`src/rtl/priority_encoder_scan_display.sv`:
```
// priority_encoder_scan_display: MSB-priority encoder with hold/peak modes shown on a scanned hex 7-seg display
//  clk, rst (async, active-high); data[DATA_W]; sticky (peak-hold); hold (freeze); clear (reload pulse)
//  code[IDX_W] / code_valid: registered index of highest set bit and whether any bit was set
//  seg[7] gfedcba, dp (lit = no data), dig_sel[DIGITS] one-hot; all registered, active-high
module priority_encoder_scan_display #(
  parameter int DATA_W = 16,
  parameter int DIGITS = 2,
  parameter int SCAN_DIV = 1000,
  parameter int LZB = 1,
  localparam int IDX_W = $clog2(DATA_W)
) (
  input  logic              clk,
  input  logic              rst,
  input  logic [DATA_W-1:0] data,
  input  logic              sticky,
  input  logic              hold,
  input  logic              clear,
  output logic [IDX_W-1:0]  code,
  output logic              code_valid,
  output logic [6:0]        seg,
  output logic              dp,
  output logic [DIGITS-1:0] dig_sel
);
  localparam int NW = DIGITS * 4;
  localparam int PW = SCAN_DIV > 1 ? $clog2(SCAN_DIV) : 1;
  localparam int SW = DIGITS > 1 ? $clog2(DIGITS) : 1;
  localparam logic [6:0] HEX [16] = '{7'h3F, 7'h06, 7'h5B, 7'h4F, 7'h66, 7'h6D, 7'h7D, 7'h07,
                                      7'h7F, 7'h6F, 7'h77, 7'h7C, 7'h39, 7'h5E, 7'h79, 7'h71};
  logic [IDX_W-1:0] idx, code_d, code_q;
  logic any, load, wrap, valid_d, valid_q, dp_d, dp_q;
  logic [PW-1:0] pre_d, pre_q;
  logic [SW-1:0] ptr_d, ptr_q;
  logic [NW-1:0] sh;
  logic [6:0] seg_d, seg_q;
  logic [DIGITS-1:0] sel_d, sel_q;
  always_comb begin
    idx = '0;
    for (int i = 0; i < DATA_W; i++)
      if (data[i]) idx = IDX_W'(i);
  end
  assign any = |data;
  // clear reloads unconditionally; in peak-hold only a strictly higher valid index replaces the code
  assign load = clear || (!hold && (!sticky || (any && (!valid_q || idx > code_q))));
  assign code_d = load ? idx : code_q;
  assign valid_d = load ? any : valid_q;
  assign wrap = pre_q == PW'(SCAN_DIV - 1);
  assign pre_d = wrap ? '0 : pre_q + 1'b1;
  assign ptr_d = !wrap ? ptr_q : ptr_q == SW'(DIGITS - 1) ? '0 : ptr_q + 1'b1;
  // sh holds the current nibble and every more significant one, so sh==0 means a leading zero
  assign sh = NW'(code_q) >> (4 * ptr_q);
  assign seg_d = (!valid_q || (LZB != 0 && ptr_q != '0 && sh == '0)) ? '0 : HEX[sh[3:0]];
  assign dp_d = !valid_q && ptr_q == '0;
  assign sel_d = DIGITS'(1) << ptr_q;
  always_ff @(posedge clk or posedge rst)
    if (rst) begin
      code_q <= '0;
      valid_q <= 1'b0;
      pre_q <= '0;
      ptr_q <= '0;
      seg_q <= '0;
      dp_q <= 1'b0;
      sel_q <= '0;
    end else begin
      code_q <= code_d;
      valid_q <= valid_d;
      pre_q <= pre_d;
      ptr_q <= ptr_d;
      seg_q <= seg_d;
      dp_q <= dp_d;
      sel_q <= sel_d;
    end
  assign code = code_q;
  assign code_valid = valid_q;
  assign seg = seg_q;
  assign dp = dp_q;
  assign dig_sel = sel_q;
endmodule

```
`config.mk`:
```
export PLATFORM = asap7
export DESIGN_NAME = priority_encoder_scan_display
export DESIGN_NICKNAME = d
export VERILOG_FILES = /design/src/rtl/priority_encoder_scan_display.sv
export SDC_FILE = /design/constraint.sdc
export NUM_CORES = 1
export LEC_CHECK = 0
export BUFFER_PORTS_ARGS = -buffer_cell BUFx2_ASAP7_75t_R
export CAP_MARGIN = 5
export CORE_ASPECT_RATIO = 0.8
export CORE_MARGIN = 0.75
export CORE_UTILIZATION = 50
export CORNER = BC
export CTS_CLUSTER_DIAMETER = 8
export DETAILED_ROUTE_END_ITERATION = 10
export PLACE_DENSITY = 0.82
export SLEW_MARGIN = 15
export SYNTH_ARGS = -nofsm -noshare
export SYNTH_HDL_FRONTEND = slang
export SYNTH_SLANG_ARGS = --single-unit
```
`constraint.sdc`:
```
# times in ps, capacitances in fF
create_clock -name clk -period 280 [get_ports clk]
set_clock_uncertainty 15 [all_clocks]
set_input_delay 14 -clock clk [delete_from_list [all_inputs] [get_ports clk]]
set_output_delay 14 -clock clk [all_outputs]
set_load 1 [all_outputs]
```
# Word level (Yosys, flattened, before mapping)
# Memories as Yosys holds them, arrays and structs flattened.
# Cells that the tools add are included.
[op_classes]
eq_ne = 1
n_mux = 20
n_shift = 2
n_addsub = 2
n_reduce_logical = 13
magnitude_cmp = 2
bitwise_logic = 2
[ops]
columns = ["op", "count"]
rows = [
  ["4-bit two-way mux", 11],
  ["7-bit two-way mux", 3],
  ["16-bit OR reduction", 1],
  ["10-bit by 1-bit adder with 10-bit output, second input constant", 1],
  ["10-bit == test, second input constant", 1],
  ["10-bit two-way mux", 1],
  ["8-bit zero test", 1],
  ["4-bit by 3-bit >> shifter with 8-bit output", 1],
  ["5-bit greater-or-equal comparator, second input constant", 1],
  ["4-bit NOT with 5-bit output", 1],
  ["4-bit greater-than comparator", 1],
  ["1-bit logical AND", 4],
  ["1-bit logical OR", 4],
  ["2-bit two-way mux", 2],
  ["1-bit zero test", 3],
  ["3-bit two-way mux", 1],
  ["1-bit two-way mux", 2],
  ["1-bit by 1-bit << shifter with 2-bit output, first input constant", 1],
  ["1-bit adder, second input constant", 1],
  ["1-bit NOT", 1],
]
[word_totals]
inputBits = 21
n_memories = 1
ff_bits = 26
mem_bits_ro = 112
[mem_list]
columns = ["memory", "words", "word_bits", "read_ports", "rd_clocked_by_memory_dff", "wr", "line", "rtl"]
rows = [
  ["(no name shown)", 16, 7, 1, 0, 0, "51", "assign seg_d = (!valid_q || (LZB != 0 && ptr_q != '0 && sh == '0)) ? '0 : HEX[sh[3:0]];"],
]

# Depth between registers and ports, before layout
# Gate-level depths: netlist of run 1.
[logic_depth]
depth_word = 21
mapped_depth = 9

# Worst setup path before layout of run 1
# No wires, ideal clock.
[synth_timing]
path_type = "register -> register"
start = "reg code_q[3] (netlist: code[3])"
end = "reg code_q[3] (netlist: code[3])"
arrival_time_ps = 211.5
path_slack_ps = 47.6
path_stages_with_launch = 10
setup_ps = 5.9
period_less_slack_ps = 232.4
path_cell_list = "DFFASRHQNx1 > BUFx6f > INVx6 > NOR3x1 > AO33x2 > OA221x2 > AO221x1 > BUFx6f > AO21x1 > OA211x2"
[synth_via]
elab_chain_cells = 6
[synth_rtl]
columns = ["element", "line", "rtl"]
rows = [
  ["from (decl)", "29", "logic [IDX_W-1:0] idx, code_d, code_q;"],
  ["from (signal assigned)", "64", "code_q <= code_d;"],
  ["4-bit greater-than comparator", "43", "assign load = clear || (!hold && (!sticky || (any && (!valid_q || idx > code_q))));"],
  ["1-bit logical OR", "43", ""],
  ["1-bit logical AND", "43", ""],
  ["1-bit logical OR", "43", ""],
  ["1-bit logical AND", "43", ""],
  ["1-bit logical OR", "43", ""],
]
# Every way passes these cells.
# A chain may end at the register's enable or synchronous reset.

# Worst setup path in the final report of run 1
[layout_timing]
start = "reg code_q[2] (netlist: code[2])"
end = "reg valid_q (netlist: code_valid)"
[layout_via]
elab_chain_cells = 6
[layout_rtl]
columns = ["element", "line", "rtl"]
rows = [
  ["4-bit greater-than comparator", "43", ""],
  ["1-bit logical OR", "43", ""],
  ["1-bit logical AND", "43", ""],
  ["1-bit logical OR", "43", ""],
  ["1-bit logical AND", "43", ""],
  ["1-bit logical OR", "43", ""],
  ["to (signal assigned)", "65", "valid_q <= valid_d;"],
  ["to (decl)", "30", "logic any, load, wrap, valid_d, valid_q, dp_d, dp_q;"],
]
# Every way passes these cells.

==> results of run 1 <==
==> worst paths after layout <==
path	from	end	slack, ps	cells after the start
worst max-delay path	code[2]$_DFFE_PP0P_	code_valid$_DFFE_PP0P_	9	8
worst min-delay path	data[15]	code[0]$_DFFE_PP0P_	0.7	4
worst max register to register	code[2]$_DFFE_PP0P_	code_valid$_DFFE_PP0P_	9	8
worst min register to register	ptr_q$_DFFE_PP0P_	dig_sel[0]$_DFF_PP0_	20	0
max in group asynchronous	rst	dp$_DFF_PP0_	216	3
min in group asynchronous	rst	pre_q[2]$_DFF_PP0_	8	3
==> stage by stage <==
step,cell area (um^2),instances,util
2_1_floorplan,25.85,206,-
3_3_place_gp,29.39,285,0.6045
3_5_place_dp,29.39,285,0.6045
4_1_cts,29.98,293,0.6165
5_1_grt,30.12,294,0.6195
6_report,30.12,294,0.6195
==> state kept, by name, indices dropped and copies added, names as in the netlist <==
| name | cells |
|---|---|
| code | 4 |
| code_valid | 1 |
| pre_q | 10 |
| seg | 7 |
| dig_sel | 2 |
| ptr_q | 1 |
| dp | 1 |
==> logic make-up (layout without fill, tap and decap cells) <==
group,after synthesis,count (layout),share of synthesized area
xor gates and xnor gates,6,6,0.03887
DFF,26,26,0.3981
and+or+nand+nor,69,69,0.2644
AOI/OAI and AO/OA,43,43,0.2079
buffers and inverters,35,77,0.08363
adders and majority gates,1,1,0.005300
other,1,26,0.001767
==> final cells by class <==
class / instances / area (um^2)
inverter: 29 / 1.371
fill: 257 / 18.50
multi-input combinational: 119 / 12.79
clock buffer: 3 / 0.2187
clock inverter: 1 / 0.07290
timing repair buffer: 44 / 3.339
tie: 26 / 1.137
tap: 46 / 1.341
sequential: 26 / 9.856
==> synth_stat cells, types with 3 or more instances <==
library cell  number  share of area
INVx1             27          0.048
DFFASRHQNx1       26           0.40
OR3x1             14          0.049
NAND2x1           11          0.039
OA211x2           11          0.052
AO21x1             9          0.032
OR2x2              9          0.032
AND2x2             7          0.025
AND3x1             7          0.025
OA21x2             6          0.025
OR4x1              6          0.025
NOR2x1             4          0.014
AO221x1            3          0.018
AOI21x1            3          0.014
AOI22x1            3          0.018
BUFx6f             3          0.018
OAI21x1            3          0.014
XNOR2x2            3          0.019
XOR2x2             3          0.019
==> repair_timing <==
item | CTS | global route
setup buffers | 0 | 1
hold buffers | 4 | 0
hold endpoints to repair | 28 | 0
setup endpoints to repair | 0 | 1
==> per-layer routing <==
| metal | vias up | share of wire | wire [um] | GRT usage |
|---|---|---|---|---|
| M7 | - | 0 | 0 | 0 |
| M6 | 0 | 0 | 0 | 0 |
| M5 | 0 | 0.028 | 12 | 0.01902 |
| M4 | 20 | 0.11 | 47 | 0.01912 |
| M3 | 140 | 0.48 | 205 | 0.1515 |
| M2 | 989 | 0.39 | 166 | 0.1852 |
| M1 | 738 | - | - | - |
==> worst max-delay path: stages (launching register included) <==
cell and delay, ps:
DFFASRHQNx1 68, NAND2x1 22, OR4x1 18, OAI21x1 11, OA221x2 28, AO221x1 42
OA21x2 27, AO221x2 25, BUFx2 13
==> power groups by stage <==
stage	clock, mW	sequential, mW	combinational (mW)
after floorplan	0	0.128	0.0856
after global placement	0	0.131	0.104
after detailed placement	0	0.131	0.105
after CTS	0.0616	0.128	0.106
after global routing	0.0646	0.128	0.112
final	0.0606	0.128	0.106
==> flow_metrics.py, run 1 <==
metrics = {
    "die": {
        "core_um2": 48.62,
        "die_w_um": 9.367,
        "fp.dieArea_um2": 73.01,
        "rows": 23,
        "initial_core_util": 0.5092,
        "ios": 36,
        "dieHeight_um": 7.794,
    },
    "min_path": {
        "hp-class": "primary input to flip-flop",
    },
    "synthesis": {
        "ys_types": 39,
        "ys.warnings.count": 1,
        "synth_ff_type": "DFFASRHQNx1",
        "syn_inst": 181,
        "yosysSeqAreaShare": 0.3981,
        "avgSynthCellArea_um2": 0.1368,
        "synth_area_um2": 24.76,
        "ys_ff_latch": 26,
        "async_flop_share": 1.000,
    },
    "clock_network": {
        "clock_sinks": 26,
        "cts-root-buf": "BUFx2",
        "clk_pin_slew_ps": 33,
        "cts_tree": "built",
        "cts.path.max_buffers": 2,
        "cts_htree_levels": 1,
        "cts_made_buffers": 3,
        "cts_resized": 0,
        "clk_latency_ps": 37,
    },
    "sta": {
        "min_period_ps": 271.3,
        "rsz0062_at_grt": "false",
        "tns_ps": 0,
        "fin_crit_sh": 0.9689,
        "setup_viol_count_final": 0,
        "slew_violations": 0,
        "relSlewSlack": 0.5150,
        "setup_slack_ps": 8.713,
        "fmax_ghz": 3.686,
        "finalHoldViolations": 0,
        "tightest_slew_ps": 155.2,
        "whs_ps": 0.7211,
    },
    "power": {
        "p_leak_nw": 16.48,
        "p_clk_frac": 0.206,
        "peakVddDrop_v": 0.003980,
        "powerDensity_nw_per_um2": 9777,
        "switching_share": 0.3507,
        "seq_power_share": 0.433,
        "power.switching_uw": 103.3,
        "intPower_uw": 191.2,
        "p_comb_frac": 0.361,
        "total_power_uw": 294.5,
    },
    "route": {
        "drc_errors": 0,
        "viasPerCell": 6.418,
        "wl_per_cell_um": 1.466,
        "postRouteAntennaNets": 0,
        "drtPass1Iterations": 4,
        "drt-initial-drc-count": 83,
        "vias": 1887,
        "wirelength_um": 431,
    },
    "job": {
        "maxCapViolCount": 0,
    },
    "global_route": {
        "grt_max_degree": 27,
        "grt_pass1_wl_um": 727,
        "grt_remaining_overflow": 0,
        "grt_pass1_vias": 1738,
        "grt_use_total": 0.07697,
    },
    "worst_setup_path": {
        "cp.required_ps": 302,
        "crit_type": "flip-flop to flip-flop",
        "crit_arrival_ps": 294,
        "end_kind": "flip-flop",
        "path_max_fanout": 9,
        "startpoint_type": "flip-flop",
    },
    "final_layout": {
        "final_nets": 270,
        "mostFrequentLayoutCells": "42 x BUFx2, 27 x INVx1, 26 x DFFASRHQNx1, 26 x TIEHIx1, 14 x OR3x1",
        "layout_commonest_cell": "BUFx2",
        "num_antenna_cells": 0,
        "area_growth_pct": 21.67,
        "drive_above_1_share": 0.4032,
    },
    "placed_design": {
        "place_congestion": 0.5380,
        "io_buffers": 35,
        "dp_hpwl_um": 336.3,
        "dp_slack_ps": 19.57,
    },
    "run_status": {
        "status": "complete, no violations",
    },
}
Note: power is estimated with default switching activity, not from simulation.
==> run 2, diff against run 1 <==
Settings changed: CORE_UTILIZATION 50 to 45, PLACE_DENSITY 0.82 to 0.76.
==> flow_metrics.py, run 2 (synthesized netlist as in run 1, its figures left out) <==
metrics = {
    "global_route": {
        "grt_remaining_overflow": 0,
        "grt_pass1_wl_um": 720,
        "grt_pass1_vias": 1684,
        "grt_use_total": 0.06839,
        "grt_max_degree": 27,
    },
    "final_layout": {
        "regMostFlops": "pre_q",
        "num_antenna_cells": 0,
        "final_nets": 270,
        "drive_above_1_share": 0.4032,
        "stdcell_count": 296,
        "area_growth_pct": 21.61,
        "largest_reg_flops": 10,
        "mostFrequentLayoutCells": "43 x BUFx2, 27 x INVx1, 26 x DFFASRHQNx1, 26 x TIEHIx1, 14 x OR3x1",
        "layout_commonest_cell": "BUFx2",
    },
    "route": {
        "drc_errors": 0,
        "viasPerCell": 6.304,
        "postRouteAntennaNets": 0,
        "wl_per_cell_um": 1.456,
        "drtPass1Iterations": 4,
        "drt-initial-drc-count": 24,
        "vias": 1866,
        "wirelength_um": 431,
    },
    "placed_design": {
        "dp_cells": 287,
        "dp_hpwl_um": 333.9,
        "place_congestion": 0.5685,
        "io_buffers": 35,
    },
    "worst_setup_path": {
        "path_max_fanout": 9,
        "crit_arrival_ps": 299,
        "startpoint_type": "flip-flop",
        "cp.required_ps": 306,
        "crit_type": "flip-flop to flip-flop",
        "end_kind": "flip-flop",
    },
    "sta": {
        "slew_violations": 0,
        "tns_ps": 0,
        "finalHoldViolations": 0,
        "setup_viol_count_final": 0,
        "relSlewSlack": 0.5147,
        "tightest_slew_ps": 155.3,
        "min_period_ps": 273.3,
        "rsz0062_at_grt": "false",
        "fin_crit_sh": 0.9759,
        "fmax_ghz": 3.660,
    },
    "clock_network": {
        "postCtsSetupBuffers": 0,
        "cts_resized": 0,
        "clk_latency_ps": 38,
        "cts_htree_levels": 1,
        "hold_buffers": 5,
        "clk_pin_slew_ps": 34,
        "clock_sinks": 26,
        "cts_made_buffers": 3,
        "cts-root-buf": "BUFx2",
        "cts.path.max_buffers": 2,
        "cts_tree": "built",
    },
    "job": {
        "maxCapViolCount": 0,
    },
    "die": {
        "rows": 24,
        "initial_core_util": 0.4624,
        "dieHeight_um": 8.134,
        "core_um2": 53.54,
        "die_w_um": 9.792,
        "fp.dieArea_um2": 79.65,
        "ios": 36,
    },
    "power": {
        "p_leak_nw": 16.32,
        "peakVddDrop_v": 0.002207,
        "powerDensity_nw_per_um2": 9806,
    },
    "run_status": {
        "status": "complete, no violations",
    },
    "min_path": {
        "hp-class": "primary input to flip-flop",
    },
}
[run 2: report_power, final]
| group | internal [mW] | total (mW) | switching (mW) |
|---|---|---|---|
| Clock | 0.0169 | 0.0617 | 0.0448 |
| Combinational | 0.0549 | 0.106 | 0.0514 |
| Sequential | 0.119 | 0.127 | 0.00767 |
[run 2: area by class of cell]
class                           instances  area [um^2]
Fill cell                             296        23.43
Multi-Input combinational cell        119        12.79
Sequential cell                        26        9.856
Timing Repair Buffer                   44        3.266
Tap cell                               48        1.400
Inverter                               29        1.371
Tie cell                               26        1.137
Clock buffer                            3       0.2187
Clock inverter                          1      0.07290
[run 2: critical path, stage by stage (launching register included)]
cell and delay [ps]:
DFFASRHQNx1 69, INVx6 15, NOR3x1 12, AO33x2 30, OA221x2 26, AO221x1 42, OA21x2 26, AO221x2 25
BUFx2 13
[run 2: worst paths after layout]
| check | to | cells after the start | from | slack, ps |
|---|---|---|---|---|
| worst max-delay path | code_valid$_DFFE_PP0P_ | 8 | code[3]$_DFFE_PP0P_ | 7 |
| worst min register to register | dig_sel[0]$_DFF_PP0_ | 0 | ptr_q$_DFFE_PP0P_ | 20 |
| max in group asynchronous | dp$_DFF_PP0_ | 3 | rst | 217 |
| min in group asynchronous | pre_q[7]$_DFF_PP0_ | 3 | rst | 6 |
| worst min-delay path | code[1]$_DFFE_PP0P_ | 4 | sticky | 1 |
| worst max register to register | code_valid$_DFFE_PP0P_ | 8 | code[3]$_DFFE_PP0P_ | 7 |
[run 2: routing by layer]
| metal | track usage | wire length (um) | up-vias |
|---|---|---|---|
| M1 | - | - | 738 |
| M2 | 0.1677 | 185 | 1010 |
| M5 | 0.02586 | 17 | 0 |
| M6 | 0 | 0 | 0 |
| M7 | 0 | 0 | - |
| M3 | 0.1266 | 196 | 96 |
| M4 | 0.01365 | 31 | 22 |
[run 2: per-stage QoR]
stage / util / power [mW] / area [um^2] / hold slack [ps] / setup WS (ps)
after floorplan: - / 0.2135 / 25.85 / 17.42 / 47.60
after global placement: 0.5501 / 0.2347 / 29.45 / 22.25 / 24.18
after detailed placement: 0.5501 / 0.2356 / 29.45 / 21.65 / 21.56
after CTS: 0.5624 / 0.2969 / 30.11 / 0.2889 / 8.636
after global routing: 0.5624 / 0.3067 / 30.11 / 0.1190 / 0.4152
final: 0.5624 / 0.2952 / 30.11 / 0.9718 / 6.741
==> run 3, diff against run 2 <==
Settings changed: ABC_AREA set to 1.
==> flow_metrics.py, run 3 <==
metrics = {
    "power": {
        "peakVddDrop_v": 0.003514,
        "total_power_uw": 326.7,
        "p_leak_nw": 16.53,
        "powerDensity_nw_per_um2": 9889,
    },
    "worst_setup_path": {
        "end_kind": "flip-flop",
        "crit_arrival_ps": 268,
        "reg2regPathDepth": 11,
        "path_max_fanout": 5,
        "cp.required_ps": 302,
        "r2r_slack_ps": 33,
        "startpoint": "code[3]$_DFFE_PP0P_",
        "r2r-start": "code[3]$_DFFE_PP0P_",
        "startpoint_type": "flip-flop",
        "crit_type": "flip-flop to flip-flop",
        "r2r_end": "code[1]$_DFFE_PP0P_",
    },
    "placed_design": {
        "place_congestion": 0.5499,
        "dpl_cell_area_um2": 31.55,
        "io_buffers": 35,
        "dp_hpwl_um": 358.3,
    },
    "route": {
        "drt-initial-drc-count": 26,
        "drtPass1Iterations": 2,
        "drc_errors": 0,
        "wirelength_um": 423,
        "postRouteAntennaNets": 0,
        "viasPerCell": 5.563,
        "vias": 1886,
        "wl_per_cell_um": 1.248,
    },
    "global_route": {
        "grt_max_degree": 27,
        "grt_use_total": 0.06916,
        "grt_pass1_vias": 1895,
        "grt_pass1_wl_um": 772,
        "grt_remaining_overflow": 0,
    },
    "die": {
        "rows": 25,
        "fp.dieArea_um2": 84.78,
        "initial_core_util": 0.4604,
        "die_w_um": 10.11,
        "core_um2": 57.96,
        "dieHeight_um": 8.387,
        "ios": 36,
    },
    "synthesis": {
        "synthTopCellsByArea": "DFFASRHQNx1 37%, INVx1 7.7%, OAI21x1 7.0%",
        "synth_common_cells": "47 x INVx1, 26 x DFFASRHQNx1, 17 x NOR2x1",
        "synth_ff_type": "DFFASRHQNx1",
        "synth_area_um2": 26.68,
        "syn_inst": 212,
        "yosysSeqAreaShare": 0.3694,
        "yosysMostFrequentCell": "INVx1",
        "avgSynthCellArea_um2": 0.1259,
        "yosys.area.top_type_share": 0.3694,
        "async_flop_share": 1.000,
        "yosys.area.top_type": "DFFASRHQNx1",
        "ys_types": 29,
        "ys_ff_latch": 26,
        "ys.warnings.count": 1,
    },
    "sta": {
        "fmax_ghz": 4.056,
        "setup_viol_count_final": 0,
        "relSlewSlack": 0.5183,
        "finalHoldViolations": 0,
        "tns_ps": 0,
        "fin_crit_sh": 0.8805,
        "slew_violations": 0,
        "min_period_ps": 246.5,
        "rsz0062_at_grt": "false",
        "tightest_slew_ps": 154.1,
    },
    "min_path": {
        "hp-class": "primary input to flip-flop",
        "hold_end": "code_valid$_DFFE_PP0P_",
        "hold_depth": 6,
        "hold_start": "hold",
    },
    "clock_network": {
        "clock_sinks": 26,
        "cts.path.max_buffers": 2,
        "cts-root-buf": "BUFx2",
        "cts_htree_levels": 1,
        "cts_tree": "built",
        "clk_pin_slew_ps": 30,
        "cts_made_buffers": 3,
        "clk_latency_ps": 37,
    },
    "final_layout": {
        "largest_reg_flops": 10,
        "fillers": 314,
        "mostFrequentLayoutCells": "53 x BUFx2, 47 x INVx1, 26 x DFFASRHQNx1, 26 x TIEHIx1, 17 x NOR2x1",
        "regMostFlops": "pre_q",
        "layout_commonest_cell": "BUFx2",
        "stdcell_area_um2": 33.04,
        "num_antenna_cells": 0,
        "drive_above_1_share": 0.3253,
        "final_nets": 311,
        "area_growth_pct": 23.83,
    },
    "job": {
        "maxCapViolCount": 0,
    },
    "run_status": {
        "status": "complete, no violations",
    },
}
-- run 3: cell types whose count changed in the layout (fill, tap and decap cells not counted), sizes merged, moves of 11 or more --
cell	delta
OR3	-16
NOR2	+15
INV	+24
OAI21	+13
AOI21	+11
-- run 3: critical path: stages (launching register included) --
cell and delay, ps:
DFFASRHQNx1 62, XOR2x2 34, NOR2x2 12, NAND3x1 15
NOR3x1 16, OAI21x1 12, AOI21x1 13, BUFx2 22
OAI21x1 10, BUFx2 15, NAND2x1 6, BUFx2 14
-- run 3: final cells by class --
type	instances	area, um^2	share of cell area
multi-input combinational	126	13.79	0.4175
sequential	26	9.856	0.2983
timing repair buffer	53	3.907	0.1183
inverter	54	2.493	0.07546
tap	50	1.458	0.04413
tie	26	1.137	0.03442
clock buffer	4	0.3937	0.01192
-- run 3: logic make-up (layout without fill, tap and decap cells) --
family                   Yosys count  after routing  synth area share
AND/OR/NAND/NOR                   62             62            0.2383
flip-flops                        26             26            0.3694
XOR/XNOR                           7              7           0.04262
AO/OA/AOI/OAI                     56             56            0.2311
adder cells (fa/ha/maj)            1              1          0.004918
other                              1             26          0.001639
buffers and inverters             59            111            0.1120
-- run 3: per-layer routing --
layer	GRT usage	part of all wire	wire length (um)
M7	0	0	0
M6	0	0	0
M5	0.01301	0.021	9
M4	0.02043	0.097	41
M3	0.1418	0.48	204
M2	0.1593	0.39	167
-- run 3: worst max-delay path by stage --
stage	to	slack, ps	cells past startpoint
6_report	code[1]$_DFFE_PP0P_	33	11
5_1_grt	code[0]$_DFFE_PP0P_	24	10
4_1_cts	code[1]$_DFFE_PP0P_	36	11
3_5_place_dp	code[0]$_DFFE_PP0P_	38	13
3_3_place_gp	code[2]$_DFFE_PP0P_	42	13
2_1_floorplan	code[0]$_DFFE_PP0P_	61	11
-- run 3: stage by stage --
stage / hold WS (ps) / instances / worst slack (ps) / util
final: 4.078 / 339 / 33.46 / 0.5701
after global routing: 5.845 / 339 / 24.30 / 0.5701
after CTS: 4.509 / 339 / 35.94 / 0.5701
after detailed placement: 24.64 / 320 / 37.77 / 0.5444
after global placement: 23.78 / 320 / 42.45 / 0.5444
after floorplan: 7.194 / 237 / 60.52 / -
-- run 3: report_power, final --
part | switching, mW | internal [mW] | total (mW)
combinational | 0.0718 | 0.0585 | 0.130
clock | 0.0391 | 0.0308 | 0.0699
sequential | 0.00689 | 0.120 | 0.127
-- run 3: timing repair --
item | 4_1_cts | 5_1_grt
setup buffers | 0 | 0
hold endpoints to repair | 31 | 0
hold buffers | 15 | 0
gates resized for setup | 0 | 0
